File: src/rtl/walk_arb_pkg.sv
// Shared types and helpers for the page-table-walk memory arbiter.
package walk_arb_pkg;

  // Arbiter states: port free, read outstanding, owner between walk levels.
  typedef enum logic [1:0] {
    IDLE = 2'd0,
    BUSY = 2'd1,
    HOLD = 2'd2
  } arb_state_t;

  localparam int unsigned TIMEOUT_CNT_W = 16;

  // Ceiling log2 for elaboration-time width calculations.
  function automatic int unsigned clog2(input int unsigned value);
    int unsigned r;
    r = 0;
    for (int unsigned i = 0; i < 32; i++) begin
      if ((64'd1 << i) < 64'(value)) r = i + 1;
    end
    return r;
  endfunction

endpackage

File: src/rtl/rr_picker.sv
// Combinational round-robin select: first requester at or after ptr wins.
module rr_picker #(
  parameter int unsigned NUM_REQ = 2,
  parameter int unsigned IDX_W   = 1
) (
  input  logic [NUM_REQ-1:0] req,
  input  logic [IDX_W-1:0]   ptr,
  output logic [NUM_REQ-1:0] gnt_c,
  output logic [IDX_W-1:0]   idx_c,
  output logic               any_c
);

  logic found;

  // Walk offsets 0..NUM_REQ-1 from ptr; the first set request is granted.
  always_comb begin
    gnt_c = '0;
    idx_c = '0;
    found = 1'b0;
    for (int k = 0; k < int'(NUM_REQ); k++) begin
      for (int i = 0; i < int'(NUM_REQ); i++) begin
        if (!found && req[i] && (((int'(ptr) + k) % int'(NUM_REQ)) == i)) begin
          found    = 1'b1;
          gnt_c[i] = 1'b1;
          idx_c    = IDX_W'(i);
        end
      end
    end
    any_c = found;
  end

endmodule

File: src/rtl/ptw_mem_arbiter.sv
// Shares one PTE read port between MMU walkers; a walk owns the port until its
// final read, with round-robin between walks and a per-access timeout.
module ptw_mem_arbiter
  import walk_arb_pkg::*;
#(
  parameter int unsigned NUM_REQ = 2,
  parameter int unsigned ADDR_W  = 48,
  parameter int unsigned DATA_W  = 48,
  parameter int unsigned TIMEOUT = 256
) (
  input  logic                      clk,
  input  logic                      reset_n,
  input  logic [NUM_REQ-1:0]        req_valid,
  input  logic [NUM_REQ*ADDR_W-1:0] req_addr,
  input  logic [NUM_REQ-1:0]        req_last,
  output logic [NUM_REQ-1:0]        gnt,
  output logic [NUM_REQ-1:0]        rsp_valid,
  output logic [NUM_REQ-1:0]        rsp_err,
  output logic [DATA_W-1:0]         rsp_data,
  output logic [ADDR_W-1:0]         mem_addr,
  output logic                      mem_read,
  input  logic [DATA_W-1:0]         mem_data,
  input  logic                      mem_ready,
  output logic                      busy,
  output logic [TIMEOUT_CNT_W-1:0]  timeout_count
);

  localparam int unsigned IDX_W = (NUM_REQ > 1) ? clog2(NUM_REQ) : 1;
  localparam int unsigned TMR_W = clog2(TIMEOUT);

  arb_state_t               state_q, state_d;
  logic [NUM_REQ-1:0]       gnt_q, gnt_d;
  logic [IDX_W-1:0]         owner_q, owner_d;
  logic [IDX_W-1:0]         rr_ptr_q, rr_ptr_d;
  logic [ADDR_W-1:0]        mem_addr_q, mem_addr_d;
  logic                     mem_read_q, mem_read_d;
  logic                     last_q, last_d;
  logic [TMR_W-1:0]         timer_q, timer_d;
  logic [TIMEOUT_CNT_W-1:0] tcnt_q, tcnt_d;

  logic [NUM_REQ-1:0] pick_gnt_c;
  logic [IDX_W-1:0]   pick_idx_c;
  logic               pick_any_c;

  logic [NUM_REQ-1:0] sel_oh_c;
  logic [ADDR_W-1:0]  sel_addr_c;
  logic               sel_last_c;
  logic               owner_req_c;
  logic               timer_exp_c;
  logic               done_c;
  logic               tmo_c;
  logic [IDX_W-1:0]   next_ptr_c;

  rr_picker #(
    .NUM_REQ (NUM_REQ),
    .IDX_W   (IDX_W)
  ) u_rr_picker (
    .req   (req_valid),
    .ptr   (rr_ptr_q),
    .gnt_c (pick_gnt_c),
    .idx_c (pick_idx_c),
    .any_c (pick_any_c)
  );

  // Completion / timeout events and the pointer value used on release.
  always_comb begin
    owner_req_c = |(gnt_q & req_valid);
    timer_exp_c = (timer_q == TMR_W'(TIMEOUT - 1));
    done_c      = (state_q == BUSY) && mem_ready;
    tmo_c       = ((state_q == BUSY) && !mem_ready && timer_exp_c) ||
                  ((state_q == HOLD) && !owner_req_c && timer_exp_c);
    next_ptr_c  = (owner_q == IDX_W'(NUM_REQ - 1)) ? '0 : owner_q + IDX_W'(1);
  end

  // Request fields of the new winner in IDLE, or of the owner otherwise.
  always_comb begin
    sel_oh_c   = (state_q == IDLE) ? pick_gnt_c : gnt_q;
    sel_addr_c = '0;
    for (int i = 0; i < int'(NUM_REQ); i++) begin
      if (sel_oh_c[i]) sel_addr_c = req_addr[i*ADDR_W +: ADDR_W];
    end
    sel_last_c = |(sel_oh_c & req_last);
  end

  // State register.
  always_ff @(posedge clk or negedge reset_n) begin
    if (!reset_n) state_q <= IDLE;
    else          state_q <= state_d;
  end

  // Next-state logic.
  always_comb begin
    state_d = state_q;
    case (state_q)
      IDLE: if (pick_any_c) state_d = BUSY;
      BUSY: begin
        if (done_c)     state_d = last_q ? IDLE : HOLD;
        else if (tmo_c) state_d = IDLE;
      end
      HOLD: begin
        if (owner_req_c) state_d = BUSY;
        else if (tmo_c)  state_d = IDLE;
      end
      default: state_d = IDLE;
    endcase
  end

  // Response outputs are combinational so the owner sees data with mem_ready.
  always_comb begin
    rsp_valid = '0;
    rsp_err   = '0;
    rsp_data  = '0;
    if (done_c) begin
      rsp_valid = gnt_q;
      rsp_data  = mem_data;
    end
    if (tmo_c) rsp_err = gnt_q;
  end

  // Next values for ownership, address, timer and counters.
  always_comb begin
    gnt_d      = gnt_q;
    owner_d    = owner_q;
    rr_ptr_d   = rr_ptr_q;
    mem_addr_d = mem_addr_q;
    mem_read_d = mem_read_q;
    last_d     = last_q;
    timer_d    = timer_q;
    tcnt_d     = tcnt_q;
    case (state_q)
      IDLE: begin
        if (pick_any_c) begin
          owner_d    = pick_idx_c;
          gnt_d      = pick_gnt_c;
          mem_addr_d = sel_addr_c;
          last_d     = sel_last_c;
          timer_d    = '0;
          mem_read_d = 1'b1;
        end
      end
      BUSY: begin
        if (done_c) begin
          mem_read_d = 1'b0;
          timer_d    = '0;
          if (last_q) begin
            gnt_d    = '0;
            rr_ptr_d = next_ptr_c;
          end
        end else if (tmo_c) begin
          mem_read_d = 1'b0;
          gnt_d      = '0;
          rr_ptr_d   = next_ptr_c;
          timer_d    = '0;
        end else begin
          timer_d = timer_q + TMR_W'(1);
        end
      end
      HOLD: begin
        if (owner_req_c) begin
          mem_addr_d = sel_addr_c;
          last_d     = sel_last_c;
          timer_d    = '0;
          mem_read_d = 1'b1;
        end else if (tmo_c) begin
          gnt_d    = '0;
          rr_ptr_d = next_ptr_c;
          timer_d  = '0;
        end else begin
          timer_d = timer_q + TMR_W'(1);
        end
      end
      default: ;
    endcase
    if (tmo_c && (tcnt_q != {TIMEOUT_CNT_W{1'b1}})) tcnt_d = tcnt_q + TIMEOUT_CNT_W'(1);
  end

  // Datapath registers.
  always_ff @(posedge clk or negedge reset_n) begin
    if (!reset_n) begin
      gnt_q      <= '0;
      owner_q    <= '0;
      rr_ptr_q   <= '0;
      mem_addr_q <= '0;
      mem_read_q <= 1'b0;
      last_q     <= 1'b0;
      timer_q    <= '0;
      tcnt_q     <= '0;
    end else begin
      gnt_q      <= gnt_d;
      owner_q    <= owner_d;
      rr_ptr_q   <= rr_ptr_d;
      mem_addr_q <= mem_addr_d;
      mem_read_q <= mem_read_d;
      last_q     <= last_d;
      timer_q    <= timer_d;
      tcnt_q     <= tcnt_d;
    end
  end

  assign gnt           = gnt_q;
  assign mem_addr      = mem_addr_q;
  assign mem_read      = mem_read_q;
  assign busy          = (state_q != IDLE);
  assign timeout_count = tcnt_q;

endmodule

File: config.mk
export PLATFORM = asap7
export DESIGN_NAME = ptw_mem_arbiter
export DESIGN_NICKNAME = d
export VERILOG_FILES = /design/src/rtl/walk_arb_pkg.sv /design/src/rtl/rr_picker.sv /design/src/rtl/ptw_mem_arbiter.sv
export SDC_FILE = /design/constraint.sdc
export NUM_CORES = 1
export LEC_CHECK = 0
export BUFFER_PORTS_ARGS = -buffer_cell BUFx2_ASAP7_75t_R
export CAP_MARGIN = 30
export CORE_MARGIN = 1
export CORE_UTILIZATION = 40
export CORNER = TC
export DETAILED_ROUTE_END_ITERATION = 6
export PLACE_DENSITY = 0.71
export SETUP_SLACK_MARGIN = 30.0
export SLEW_MARGIN = 20
export SYNTH_ARGS = -nofsm -noshare
export SYNTH_HDL_FRONTEND = slang
export SYNTH_HIERARCHICAL = 1
export SYNTH_MINIMUM_KEEP_SIZE = 0
export SYNTH_SLANG_ARGS = --single-unit
File: constraint.sdc
# times in ps, capacitances in fF
create_clock -name clk -period 870 [get_ports clk]
set_input_delay 43.5 -clock clk [delete_from_list [all_inputs] [get_ports clk]]
set_output_delay 43.5 -clock clk [all_outputs]
set_load 5 [all_outputs]
Word level (Yosys, flattened, before mapping)
Cells that the tools add are included.
{"block": "op_classes", "addsub": 4, "n_eq_ne": 10, "n_mux": 49, "bitwise": 3, "reduce_logical": 34}
{"operator": "2-to-1 mux 48 bit", "count": 5}
{"operator": "one-hot mux 48 bit (2 select lines)", "count": 1}
{"operator": "logical NOT 32 bit", "count": 2}
{"operator": "2-to-1 mux 8 bit", "count": 4}
{"operator": "2-to-1 mux 2 bit", "count": 13}
{"operator": "one-hot mux 8 bit (3 select lines)", "count": 1}
{"operator": "2-to-1 mux 1 bit", "count": 20}
{"operator": "adder 16 x 1 -> 16 bit (second input constant)", "count": 1}
{"operator": "inequality test 16 bit (second input constant)", "count": 1}
{"operator": "logical AND 1 bit", "count": 13}
{"operator": "one-hot mux 2 bit (3 select lines)", "count": 2}
{"operator": "adder 8 x 1 -> 8 bit (second input constant)", "count": 1}
{"operator": "equality test 8 bit (second input constant)", "count": 1}
{"operator": "AND reduction 4 bit", "count": 2}
{"operator": "inequality test 2 bit (second input constant)", "count": 3}
{"operator": "inequality test 3 bit (second input constant)", "count": 2}
{"operator": "AND reduction 3 bit", "count": 2}
{"operator": "nonzero test 2 bit", "count": 3}
{"operator": "logical NOT 1 bit", "count": 5}
{"operator": "AND 2 bit", "count": 2}
{"operator": "equality test 2 bit (second input constant)", "count": 2}
{"operator": "one-hot mux 1 bit (2 select lines)", "count": 2}
{"operator": "AND reduction 2 bit", "count": 2}
{"operator": "OR reduction 2 bit", "count": 2}
{"operator": "other kinds (7)", "count": 8}
{"block": "word_totals", "regBits": 80, "inputBits": 151, "output_inout_bits": 120, "elab_cells": 109}

Logic depth before layout (Yosys ltp)
{"block": "depth", "ltp_word": 20, "mapped_depth": 10, "ltp_nobuf": 7}

Hierarchy
Netlist, hierarchy kept.
{"mod": "ptw_mem_arbiter", "n_inst": 1, "cells_each": 445, "area_per_inst_um2": 64.589, "seq_area_each_um2": 30.326}
{"mod": "rr_picker", "n_inst": 1, "cells_each": 5, "area_per_inst_um2": 0.467, "seq_area_each_um2": 0.000}

Least setup slack after synthesis
OpenSTA, ideal clock, no wires.
{"block": "synth_path", "path_type": "reg2reg", "from": "register state_q[1]", "to": "register timer_q[6]", "setup_ps": 18.8, "arrival_ps": 305.9, "required_ps": 851.2, "path_slack_ps": 545.3, "path_stages_with_launch": 7, "n_path_buf": 0, "synth_period_minus_slack_ps": 324.7, "cell_sequence": "DFFASRHQNx1 -> NAND2x2 -> OAI21x1 -> OR5x1 -> OR3x1 -> XOR2x2 -> AND2x2"}
{"block": "synth_via", "elab_chain_len": 7, "elab_cells_between_ends": 16, "cone_classes": "3 x eq/ne; 4 x mux; 9 x reduce/logical"}
{"element": "from (decl)", "line": "ptw_mem_arbiter.sv:31", "rtl": "arb_state_t state_q, state_d;"}
{"element": "from (signal assigned)", "line": "ptw_mem_arbiter.sv:88", "rtl": "else state_q <= state_d;"}
{"element": "equality test 2 x 1 -> 1 bit / equality test 2 bit (equally long branches)"}
{"element": "logical AND 1 bit, on equally long branches (2 in a row)", "line": "ptw_mem_arbiter.sv:70, ptw_mem_arbiter.sv:71"}
{"element": "logical OR 1 bit", "line": "ptw_mem_arbiter.sv:70", "rtl": "tmo_c = ((state_q == BUSY) && !mem_ready && timer_exp_c) ||"}
{"element": "2-to-1 mux 8 bit", "line": "ptw_mem_arbiter.sv:149, ptw_mem_arbiter.sv:164"}
{"element": "2-to-1 mux 8 bit, on equally long branches", "line": "ptw_mem_arbiter.sv:159, ptw_mem_arbiter.sv:142"}
{"element": "one-hot mux 8 bit (3 select lines)", "line": "ptw_mem_arbiter.sv:130", "rtl": "case (state_q)"}
{"element": "to (signal assigned)", "line": "ptw_mem_arbiter.sv:195", "rtl": "timer_q <= timer_d;"}
{"element": "to (decl)", "line": "ptw_mem_arbiter.sv:38", "rtl": "logic [TMR_W-1:0] timer_q, timer_d;"}
Parallel ways exist; a longest one is shown, timed or not.
A chain may end at the register's enable or synchronous reset.

Worst setup path after layout
{"block": "layout_path", "from": "register state_q[0]", "to": "output port rsp_data[47]"}
{"block": "layout_via", "elab_chain_len": 3}
{"element": "equality test 2 x 1 -> 1 bit", "line": "ptw_mem_arbiter.sv:69", "rtl": "done_c = (state_q == BUSY) && mem_ready;"}
{"element": "logical AND 1 bit", "line": "ptw_mem_arbiter.sv:69"}
{"element": "2-to-1 mux 48 bit", "line": "ptw_mem_arbiter.sv:113", "rtl": "if (done_c) begin"}
{"element": "to (decl)", "line": "ptw_mem_arbiter.sv:19", "rtl": "output logic [DATA_W-1:0] rsp_data,"}
No other way between the ends.

==> out/qor.yml <==
yosys:
  postSynthCellCount: 450
  synth_top_area_frac: 0.466
  synth.distinct_cells: 31
  netlist_top_cells_area: "DFFASRHQNx1 (47%), AO221x1 (11%), OA21x2 (8.6%), AND3x1 (7.4%), INVx1 (5.1%)"
  synth_area_um2: 65.1
  synth-main-ff-cell: "DFFASRHQNx1"
  yosysSeqAreaShare: 0.466
  yosys_warnings: 33
  synth_top_cell_by_area: "DFFASRHQNx1"
  avgSynthCellArea_um2: 0.145
  async_flop_share: 1.00
  ys_seq_elements: 80
cells_and_area:
  drive_above_1_share: 0.478
  fillers: 829
  n_antenna_cell: 0
  instances_no_fill: 881
  fin_nets: 935
  finish.utilization: 0.578
  layout_common_cells: "BUFx2 (272), DFFASRHQNx1 (80), TIEHIx1 (80), INVx1 (76)"
  final_common_cell: "BUFx2"
  areaGrowthSynthToFinish_pct: 40.1
detailed_routing:
  vias: 6031
  antenna_left: 0
  route.m4.wl_um: 337
  wl_m3_um: 785
  drt_iter0_drc: 167
  wire_per_inst_um: 2.09
  drc: 0
  routed_via_density: 6.85
  dr.pass1.iters: 4
  wl_m2_um: 608
  drt_wl_total_um: 1840
floorplanning:
  die_w_um: 14.8
  placementRows: 46
  coreArea_um2: 158
  start_util: 0.413
  pin_count: 271
  die_y_um: 14.8
  die_area_um2: 218
run_status:
  status: "finished clean"
worst_setup_path:
  critical_path_required_ps: 827
  reg2reg_to: "mem_addr[31]"
  setup.worst_path.start_class: "flop"
  r2r-start: "state_q[0]"
  crit_type: "flop to output port"
  worst_setup_path_end_kind: "output port"
  cp_max_fo: 52
  crit_arrival_ps: 365
  reg2regPathDepth: 7
  reg2reg_slack_ps: 486
timing:
  final.setup.tns_ps: 0
  fmax_ghz: 2.45
  post-route-min-period_ps: 409
  finalMaxSlewViolations: 0
  hold_viol_final: 0
  rsz0062_at_grt: "false"
  slew_headroom: 0.437
  worst_pin_slew_ps: 180
  finalSetupViolCount: 0
  post-route-period-util: 0.470
  finalClockSkew_ps: 4.36
power:
  p_leak_uw: 0.0657
  power_density_nw_per_um2: 7590
  ir_worst_vdd_v: 0.00200
place:
  hpwl_um: 1430
  numPortBuffers: 270
  gp_congestion: 0.659
  post-place-cells: 864
global_routing:
  grt_max_degree: 53
  grt-ovfl-total: 0
  grt_pass1_vias: 5807
  grt_pass1_wl_um: 2820
  track_usage: 0.101
cts:
  ctsHoldBuffers: 1
  clock_path_buffers: 2
  cts_tree: "built"
  cts.sinks: 80
  post-cts-setup-buffers: 0
  root_buffer: "BUFx4"
  clk_pin_slew_worst_paths_ps: 27
  htree_levels: 3
  cts_buffers: 9
  clk_latency_ps: 65
  ctsResizeCount: 0
run:
  drv_cap: 0
min_path:
  hp-class: "input port to asynchronous set/reset pin"
metal layers:
layer,global-route usage,vias to the layer above,share of wire
M5,0.0415,2,0.060
M7,0,-,0
M2,0.222,3135,0.33
M6,0,0,0
M1,-,2157,-
M4,0.0573,127,0.18
M3,0.182,610,0.43
state kept, by name, indices dropped and copies added (netlist names):
signal	cells
mem_read	1
rr_ptr_q	1
state_q	2
gnt	2
mem_addr	48
timer_q	8
owner_q	1
timeout_count	16
last_q	1
worst max-delay path, stage by stage, from the launching register on:
cell         delay [ps]
DFFASRHQNx1          95
INVx1                31
AND2x2               88
AND3x1               42
BUFx2                30
worst max-delay path by stage:
stage                          start            to  slack (ps)  cells after the start
final                     state_q[0]  rsp_data[47]         461                      4
after global routing      state_q[0]  rsp_data[21]         445                      4
after CTS                 state_q[0]  rsp_data[21]         463                      4
after detailed placement  state_q[0]  mem_addr[31]         499                      7
after global placement    state_q[0]  mem_addr[37]         496                      7
after floorplan           state_q[1]    timer_q[6]         545                      6
logic make-up (layout without fill, tap and decap cells):
group	after synthesis	count (layout)	share of synthesized area
simple gates	108	108	0.152
compound gates	134	134	0.250
flops	80	80	0.466
buf+inv	113	373	0.0952
xor+xnor	14	14	0.0356
other cells	1	80	0.000672
where the power goes:
part           leakage (uW)  internal (uW)  switching, uW  total [uW]
Sequential           0.0141            164           18.9         183
Combinational        0.0493            179            256         436
Clock               0.00226           34.1           39.1        73.2
final cells by class:
| cell class | count | area [um^2] | share of cell area |
|---|---|---|---|
| Multi-Input combinational cell | 256 | 28.5 | 0.313 |
| Sequential cell | 80 | 30.3 | 0.333 |
| Tie cell | 80 | 3.50 | 0.0384 |
| Tap cell | 92 | 2.68 | 0.0294 |
| Timing Repair Buffer | 278 | 20.8 | 0.229 |
| Clock buffer | 13 | 1.55 | 0.0170 |
| Clock inverter | 3 | 0.277 | 0.00304 |
| Inverter | 79 | 3.50 | 0.0384 |
cell usage after synthesis (2+ instances only):
cell,instances
OR5x1,3
AND3x1,55
INVx1,76
NOR2x1,11
NAND2x1,3
XOR2x2,4
OR4x1,6
DFFASRHQNx1,80
AOI22x1,2
OAI21x1,10
OR2x2,3
BUFx2,31
XNOR2x2,5
OAI22x1,2
XNOR2x1,5
OR2x4,2
BUFx6f,3
AOI21x1,6
OR3x1,12
OR4x2,2
AO21x1,6
INVx2,3
AO221x1,51
AND2x2,8
OA21x2,55
metrics by stage:
step	instance area (um^2)	worst slack, ps	power [uW]	hold slack, ps
after global routing	91.2	445	717	3.82
after floorplan	68.5	545	534	22.3
after global placement	88.6	496	616	59.2
final	91.2	461	692	5.89
after detailed placement	89.3	499	620	61.6
after CTS	91.2	463	693	5.72
Note: power is estimated with default switching activity, not from simulation.
